$ cat src/rtl/mac_act_bank.sv
// Two-stage signed multiply-accumulate with saturation, followed by requantisation
// into an N-entry activation bank written by a one-hot enable from the controller.
module mac_act_bank #(
    parameter int unsigned DW    = 8,
    parameter int unsigned ACCW  = 24,
    parameter int unsigned N     = 64,
    parameter int unsigned SHIFT = 6,
    localparam int unsigned AW   = (N > 1) ? $clog2(N) : 1
) (
    input  logic                   clk,
    input  logic                   rst,
    input  logic                   mac_clr,
    input  logic                   in_valid,
    input  logic signed [DW-1:0]   act_in,
    input  logic signed [DW-1:0]   w_in,
    input  logic                   relu_en,
    input  logic        [N-1:0]    we,
    input  logic        [AW-1:0]   rd_addr,
    output logic signed [DW-1:0]   rd_data,
    output logic signed [ACCW-1:0] acc_out,
    output logic                   ovf,
    output logic                   we_err
);

    localparam int unsigned PW = 2 * DW;

    localparam logic signed [ACCW-1:0] AccMax = {1'b0, {(ACCW - 1){1'b1}}};
    localparam logic signed [ACCW-1:0] AccMin = {1'b1, {(ACCW - 1){1'b0}}};
    localparam logic signed [ACCW-1:0] QMax   = ACCW'((2 ** (DW - 1)) - 1);
    localparam logic signed [ACCW-1:0] QMin   = -QMax - ACCW'(1);

    // ------------------------------------------------------------------
    // Stage 1: product register
    // ------------------------------------------------------------------
    logic signed [PW-1:0] prod_q, prod_d;
    logic                 p_vld_q, p_vld_d;

    always_comb begin
        prod_d  = PW'(act_in) * PW'(w_in);
        p_vld_d = in_valid;
        if (mac_clr) begin
            prod_d  = '0;
            p_vld_d = 1'b0;
        end
    end

    always_ff @(posedge clk) begin
        if (rst) begin
            prod_q  <= '0;
            p_vld_q <= 1'b0;
        end else begin
            prod_q  <= prod_d;
            p_vld_q <= p_vld_d;
        end
    end

    // ------------------------------------------------------------------
    // Stage 2: saturating accumulator
    // ------------------------------------------------------------------
    logic signed [ACCW-1:0] acc_q, acc_d;
    logic signed [ACCW:0]   sum;
    logic                   sat;
    logic                   ovf_q, ovf_d;

    // One guard bit: overflow shows up as disagreement between the top two bits.
    assign sum = (ACCW + 1)'(acc_q) + (ACCW + 1)'(prod_q);
    assign sat = p_vld_q && (sum[ACCW] != sum[ACCW-1]);

    always_comb begin
        acc_d = acc_q;
        ovf_d = ovf_q;
        if (mac_clr) begin
            acc_d = '0;
        end else if (p_vld_q) begin
            if (sat) begin
                acc_d = sum[ACCW] ? AccMin : AccMax;
                ovf_d = 1'b1;
            end else begin
                acc_d = sum[ACCW-1:0];
            end
        end
    end

    always_ff @(posedge clk) begin
        if (rst) begin
            acc_q <= '0;
            ovf_q <= 1'b0;
        end else begin
            acc_q <= acc_d;
            ovf_q <= ovf_d;
        end
    end

    assign acc_out = acc_q;
    assign ovf     = ovf_q;

    // ------------------------------------------------------------------
    // Requantisation of the current accumulator
    // ------------------------------------------------------------------
    logic signed [ACCW-1:0] shifted;
    logic signed [ACCW-1:0] q_wide;
    logic signed [DW-1:0]   q;

    always_comb begin
        shifted = acc_q >>> SHIFT;
        q_wide  = shifted;
        if (relu_en && shifted < 0) begin
            q_wide = '0;
        end else if (shifted > QMax) begin
            q_wide = QMax;
        end else if (shifted < QMin) begin
            q_wide = QMin;
        end
        q = q_wide[DW-1:0];
    end

    // ------------------------------------------------------------------
    // Activation bank
    // ------------------------------------------------------------------
    logic signed [DW-1:0] bank_q [N];
    logic                 we_any;
    logic                 we_multi;
    logic                 we_one;
    logic                 we_err_q, we_err_d;

    // we & (we - 1) clears the lowest set bit; anything left means two or more.
    assign we_any   = |we;
    assign we_multi = |(we & (we - N'(1)));
    assign we_one   = we_any && !we_multi;

    always_comb begin
        we_err_d = we_err_q | we_multi;
    end

    always_ff @(posedge clk) begin
        if (rst) begin
            we_err_q <= 1'b0;
        end else begin
            we_err_q <= we_err_d;
        end
    end

    always_ff @(posedge clk) begin
        for (int i = 0; i < int'(N); i++) begin
            if (rst) begin
                bank_q[i] <= '0;
            end else if (we_one && we[i]) begin
                bank_q[i] <= q;
            end
        end
    end

    assign we_err  = we_err_q;
    assign rd_data = (32'(rd_addr) < N) ? bank_q[rd_addr] : '0;

endmodule

$ cat config.mk
export PLATFORM = asap7
export DESIGN_NAME = mac_act_bank
export DESIGN_NICKNAME = d
export VERILOG_FILES = /design/src/rtl/mac_act_bank.sv
export SDC_FILE = /design/constraint.sdc
export NUM_CORES = 1
export LEC_CHECK = 0
export ABC_AREA = 0
export BUFFER_PORTS_ARGS = -buffer_cell BUFx3_ASAP7_75t_R
export CAP_MARGIN = 10
export CORE_MARGIN = 3
export CORE_UTILIZATION = 25
export CORNER = TC
export CTS_CLUSTER_DIAMETER = 50
export CTS_CLUSTER_SIZE = 24
export DETAILED_ROUTE_END_ITERATION = 8
export SKIP_LAST_GASP = 1
export SLEW_MARGIN = 10
export SYNTH_ARGS = -nofsm -noshare
export SYNTH_HDL_FRONTEND = slang
export SYNTH_SLANG_ARGS = --single-unit
$ cat constraint.sdc
# times in ps, capacitances in fF
create_clock -name clk -period 2290 [get_ports clk]
set_input_delay 229 -clock clk [delete_from_list [all_inputs] [get_ports clk]]
set_output_delay 229 -clock clk [all_outputs]
set_load 5 [all_outputs]
Word-level counts from Yosys, hierarchy flattened:

Memories as Yosys holds them, arrays and structs flattened.
Cells that the tools add are included.

* multiply operators: 1
* eq/ne operators: 1
* bitwise gates (word level): 67
* add/subtract/negate cells: 2
* reductions and logical operators: 72
* magnitude comparators: 3
* muxes and demuxes: 263

Operator list (number)
* $mux W8: 67
* $mux W1: 194
* $reduce_or A64 Y1: 2
* $logic_and A1 B1 Y1: 67
* $or A1 B1 Y1: 65
* $and A64 B64 Y64: 1
* $sub A64 B1 Y64 const B: 1
* $mux W24: 2
* $add A24 B16 Y25: 1
* $gt A18 B8 Y1 const B: 1
* $lt A18 B1 Y1 const B: 1
* $lt A18 B8 Y1 const B: 1
* $mul A8 B8 Y16: 1
* $reduce_and A3 Y1: 1
* $reduce_or A2 Y1: 1
* $logic_not A1 Y1: 1
* $ne A1 B1 Y1: 1
* $not A1 Y1: 1

* flip-flop bits (word level): 43
* input bits: 91
* memories: 1
* memory bits (writable): 512
* output and inout port bits: 34
* word-level logic and storage cells: 415

Memory list
* bank_q: words 64, width 8, read ports 1, clocked after Yosys merged registers in 0, wr ports 64, RTL line 120 `logic signed [DW-1:0] bank_q [N];`

Depth between registers and ports, before layout:

Gate-level depths: netlist of the first run.

* word-level depth: 10
* mapped depth: 20
* depth with buffers taken out: 17

Worst setup path after synthesis of the first run:

No wires, ideal clock.

* kind: input port to flip-flop
* from: in w_in[0]
* to: reg prod_q[14]
* buffers on the path: 3
* stages on the path: 20
* library setup time: 17.2 ps
* path slack: 1386.0 ps
* arrival time: 886.8 ps
* required time: 2272.8 ps
* path through: BUFx2 BUFx2 NAND2x1 XNOR2x2 FAx1 XOR2x2 FAx1 OR2x2 OR3x1 BUFx2 FAx1 INVx1 MAJx2 OA221x2 OA222x2 OA21x2 MAJx2 MAJx2 XOR2x2 AND2x2

* longest elaborated chain between the ends: 1

Ends and longest elaborated chain
* from (decl): RTL line 15 `input logic signed [DW-1:0] w_in,`
* $mul A8 B8 Y16: RTL line 39 `prod_d = PW'(act_in) * PW'(w_in);`
* to (signal assigned): RTL line 52 `prod_q <= prod_d;`
* to (decl): RTL line 35 `logic signed [PW-1:0] prod_q, prod_d;`

Every way passes these cells.
A chain may end at the register's enable or synchronous reset.

Final worst setup path of the first run:

* from: in rd_addr[0]
* to: out rd_data[2]

* longest elaborated chain between the ends: 1

Ends and longest elaborated chain
* from (decl): RTL line 18 `input logic [AW-1:0] rd_addr,`
* $mem_v2 Z64 W8
* to (decl): RTL line 19 `output logic signed [DW-1:0] rd_data,`

Every way passes these cells.

==> results.cfg, run 1 <==
[route]
drc = 0
wire_per_inst_microns = 3.214
vias_per_cell = 8.905
wl_m3_microns = 5613
wl_microns = 12610
drt-pass1-iter-count = 4
via_count = 34927
ant_nets = 0
drtIter0Drc = 1097
wl_m2_microns = 5192
wl_m4_microns = 1639

[global_routing]
grt_max_degree = 146
overflow = 0
grt_pass1_vias = 29753
grt_pass1_wl_microns = 18370
grtUsageTotal_pct = 5.853

[worst_setup_path]
startpoint = rd_addr[0]
critical_path.top_delay_family = buffers and inverters
path_max_fanout = 81
critical_path.cell_chain = BUFx6f -> INVx4 -> BUFx3 -> OA211x2 -> AO21x1 -> OR2x2 -> OA211x2 -> OAI21x1 -> OA211x2 -> AO21x1 -> BUFx3
worst_ep_required_time_ps = 2061
slowest_stage = INVx4
r2r_start = acc_out[1]
worstSetupPathType = primary input to primary output
cpMostUsedCell = OA211x2
cp_slowest_stage_delay_ps = 105
worstPathBufferInverterCount = 4
crit_path_end_kind = primary output
arrival_ps = 844
critPathLaunchType = primary input

[logic_synthesis]
synth.avg_cell_area_sq_um = 0.1289
yosysTopAreaCellShare_pct = 34.35
synth-seq-area-share_pct = 34.35
ys_top_cells_by_count = DFFHQNx1 (555), OR3x1 (515), OAI21x1 (487)
syn-num-nets = 3796
synth_area_sq_um = 471.2
synthArstFlopShare_pct = 0
yosysWarnings = 1
synth_area_leaders = DFFHQNx1 (34%), OAI21x1 (12%), OR3x1 (9.6%), AO21x1 (5.7%), OA211x2 (5.6%)
synth_cells = 3656
synthFlopType = DFFHQNx1
synth.most_common_cell = DFFHQNx1
yosysTopAreaCell = DFFHQNx1
ys_types = 42
synth_seq_cells = 555

[floorplan]
row_count = 159
die-area_sq_um = 2442
die_x_microns = 49.41
core_area_sq_um = 1862
io_pins = 125
die_h_microns = 49.41
start_util_pct = 25.31

[power]
p_leak_nw = 433.7
finalPower_mw = 0.6923
powerDensity_nw_per_um2 = 1425
peakVddDrop_v = 0.001306

[final_layout]
layout-drive-gt1-share_pct = 29.43
syn_to_final_growth_pct = 3.113
finalCoreUtilization_pct = 26.10
instances_no_fill = 3922
nNetsFinal = 3664
diodes = 0
fillCellCount = 7907

[clock_network]
tritoncts = built
clockRootBuffer = BUFx16f
clock_sinks = 555
htree_levels = 1
clk_pin_slew_ps = 18
cts_buffers = 27
cts.path.max_buffers = 3
cts_resized = 0
cts_setup_buffers = 0
cts_hold_buf = 0
clk-insertion-delay-late_ps = 89

[timing]
hold_viol = 0
relSlewSlack_pct = 4.953
rsz0062_at_grt = false
max_freq_mhz = 931.9
fin_crit_ps = 1073
tns_ps = 0
finClkSkew_ps = 7.821
worstMarginPinSlew_ps = 304.1
min_period_over_period_pct = 46.86
timing.hold.ws_ps = 62.08
setup_viol = 0
drv_slew = 0

[place]
dp_hpwl_microns = 8152
portBuffers = 124
place_inst = 3892
routabilityCongestion = 0.5774

[worst_hold_path]
min_path_type = flop to flop
min_from = bank_q[19][7]

[run_status]
status = finished, final reports clean

[job]
cap_violations = 0
## state kept, by name (all words and copies together) (netlist names)
name	flops
bank_q	512
acc_out	24
prod_q	16
ovf	1
p_vld_q	1
we_err	1
## worst min-delay path: cells and delay by family (launching register included)
kind             cells  cell delay [ps]
flip-flops           1               51
AND/OR/NAND/NOR      1               18
AO/OA/AOI/OAI        1                8
## layout by cell type (no fill, tap or decap), types with 5 or more instances in the layout
master,count
AND2x2,195
AND3x1,31
AND4x1,90
AND4x2,40
AO211x2,5
AO21x1,309
AO221x1,6
AO22x1,10
AO32x1,34
AOI21x1,9
BUFx24,25
BUFx3,143
BUFx6f,10
DFFHQNx1,555
FAx1,49
INVx1,166
MAJx2,25
NAND2x1,72
NAND3x1,61
NOR2x1,26
NOR3x1,24
OA211x2,228
OA21x2,43
OA22x2,10
OA31x2,10
OAI21x1,487
OR2x2,207
OR3x1,515
OR4x1,24
OR5x1,12
XNOR2x2,48
XOR2x2,32
## path summary, 6_finish.rpt
path	slack, ps	endpoint	depth (start not counted)
setup / recovery	1217	rd_data[2]	11
hold / removal	62	bank_q[19][7]	2
setup reg to reg	1567	acc_out[7]	15
hold reg to reg	62	bank_q[19][7]	2
## routing by layer
layer | part of all wire (%) | GRT usage, %
M2 | 41 | 15.26
M3 | 45 | 10.70
M4 | 13 | 2.070
M5 | 1.2 | 0.4779
M6 | 0.063 | 0
M7 | 0 | 0
## cell type report
class	count	area [sq um]	share of cell area, %
Multi-Input combinational cell	2614	277.7	57.16
Sequential cell	555	161.8	33.31
Timing Repair Buffer	156	14.81	3.049
Tap cell	398	11.61	2.389
Clock buffer	27	11.46	2.359
Inverter	170	7.538	1.552
Clock inverter	2	0.8748	0.1801
## power by group
part           leakage [nW]  total, mW  switching, mW  internal (mW)
clock                  19.6      0.216          0.101          0.116
combinational           293      0.181         0.0962         0.0844
sequential              121      0.295        0.00367          0.291
total                   434      0.692          0.201          0.491
## through the flow
stage | setup slack (ps) | area (sq um)
after floorplan | 1386 | 471.2
after global placement | 1325 | 473.0
after detailed placement | 1295 | 473.0
after CTS | 1294 | 485.4
after global routing | 1233 | 485.8
final | 1217 | 485.8
## kinds of logic (layout without fill, tap and decap cells)
| kind of cell | Yosys count | count (layout) | synth area share, % |
|---|---|---|---|
| AOI/OAI and AO/OA | 1159 | 1159 | 27.23 |
| xor gates and xnor gates | 80 | 80 | 2.723 |
| adders and majority gates | 74 | 74 | 2.819 |
| buffers and inverters | 487 | 355 | 6.712 |
| DFF | 555 | 555 | 34.35 |
| and+or+nand+nor | 1301 | 1301 | 26.17 |
Note: power is estimated with default switching activity, not from simulation.
==> inputs of run 2 (changes only) <==
Clock period 2290 ps to 928 ps, I/O delays scaled along.
==> results.cfg, run 2 (synthesis gave the netlist of run 1 again) <==
[route]
drtIter0Drc = 961
drt-pass1-iter-count = 4
drc = 0
ant_nets = 0
vias_per_cell = 8.828
wire_per_inst_microns = 3.157
wl_microns = 12390
via_count = 34649

[timing]
min_period_over_period_pct = 77.96
hold_viol = 0
layout_setup_ws_ps = 204.5
fin_crit_ps = 723.5
setup_viol = 0
drv_slew = 49
worstMarginPinSlew_ps = 353.6
relSlewSlack_pct = -10.51
max_freq_mhz = 1382
tns_ps = 0
rsz0062_at_grt = false
finClkSkew_ps = 7.666
timing.hold.ws_ps = 20.85

[run_status]
violations = slew limit
status = finished, violations left

[final_layout]
layout_commonest_cell = DFFHQNx1
nNetsFinal = 3667
regMostFlops = bank_q
fillCellCount = 7819
mostFrequentLayoutCells = DFFHQNx1 (555), OR3x1 (515), OAI21x1 (487), AO21x1 (309), OA211x2 (228)
multiInputGateArea_sq_um = 277.7
largest_reg_flops = 512
diodes = 0
regArea_sq_um = 161.8
syn_to_final_growth_pct = 3.268
layout-drive-gt1-share_pct = 29.49
final_area_sq_um = 486.5

[place]
dp_hpwl_microns = 7941
routabilityCongestion = 0.5790
portBuffers = 124
dp_slack_ps = 150.2
placed_cell_area_sq_um = 473.8

[worst_setup_path]
path_max_fanout = 49
critical_path.top_delay_family = buffers and inverters
startpoint = rd_addr[0]
worstPathBufferInverterCount = 6
r2r_cells = 15
critPathLaunchType = primary input
regToRegSetupSlack_ps = 218
r2r_start = acc_out[1]
r2r-end = acc_out[8]
cpMostUsedCell = AO21x1
worstSetupPathType = primary input to primary output
critical_path.cell_chain = BUFx6f -> INVx4 -> BUFx24 -> BUFx3 -> OA211x2 -> AO21x1 -> OR2x2 -> OA211x2 -> OR3x1 -> INVx1 -> AO21x1 -> AO21x1 -> BUFx3
slowest_stage = INVx4
cp_num_cells = 13
arrival_ps = 631
cp_slowest_stage_delay_ps = 63
worst_ep_required_time_ps = 835
crit_path_end_kind = primary output
endpoint = rd_data[3]

[clock_network]
cts.path.max_buffers = 3
cts_hold_buf = 0
clockRootBuffer = BUFx16f
tritoncts = built
cts_resized = 0
cts_setup_buffers = 0
cts_buffers = 27
clk_pin_slew_ps = 19
clock_sinks = 555
clk-insertion-delay-late_ps = 90
htree_levels = 1

[global_routing]
grt_pass1_wl_microns = 18070
grtUsageTotal_pct = 5.748
grt-busiest-layer = M2
use_m2_pct = 15.00
overflow = 0
grt_max_degree = 129
grt_use_m3_pct = 10.48
grt_pass1_vias = 29785
m4_usage_pct = 2.044

[floorplan]
start_util_pct = 25.31
die-area_sq_um = 2442
core_area_sq_um = 1862
io_pins = 125
row_count = 159
die_x_microns = 49.41
die_h_microns = 49.41

[power]
p_leak_nw = 435.2
peakVddDrop_v = 0.002531
powerDensity_nw_per_um2 = 3513

[job]
cap_violations = 0

[worst_hold_path]
min_path_type = primary input to flop
-- run 2: worst register-to-register path, stage by stage (launching register included) --
cell and delay [ps]:
DFFHQNx1 58, INVx1 23, FAx1 27, INVx1 20, FAx1 29, MAJx2 36
OA21x2 28, OAI21x1 24, AO211x2 38, NAND2x1 22, OR4x1 40, AO21x1 32
FAx1 136, AO21x1 102, AO21x1 48, OA211x2 37
-- run 2: stage by stage --
stage          power (mW)  std cells  utilization (%)
4_1_cts             1.714       3924            26.11
5_1_grt             1.750       3925            26.14
3_3_place_gp        1.199       3895            25.45
2_1_floorplan       1.144       3656                -
6_report            1.709       3925            26.14
3_5_place_dp        1.201       3895            25.45
-- run 2: worst min path at each step --
stage,start,slack (ps),depth (start not counted),end
after CTS,in_valid,16,2,p_vld_q
after detailed placement,bank_q[3][4],62,2,bank_q[3][4]
final,in_valid,21,2,p_vld_q
after floorplan,bank_q[11][0],60,2,bank_q[11][0]
after global placement,bank_q[51][2],61,2,bank_q[51][2]
after global routing,in_valid,15,2,p_vld_q
-- run 2: power by group --
group,switching [mW],internal (mW),total (mW)
clock network,0.249,0.285,0.534
logic,0.240,0.209,0.450
registers,0.00691,0.719,0.726
total,0.495,1.21,1.71
-- run 2: final cells by class --
type | instances | area share (%)
inverter | 170 | 1.549
sequential | 555 | 33.26
multi-input combinational | 2614 | 57.07
tap | 398 | 2.385
clock inverter | 2 | 0.1798
timing repair buffer | 159 | 3.194
clock buffer | 27 | 2.355
-- run 2: metal layers --
layer,up-vias,routed length [microns]
M1,12654,-
M2,19695,5191
M3,2186,5486
M4,108,1543
M5,6,161
M6,0,8
M7,-,0
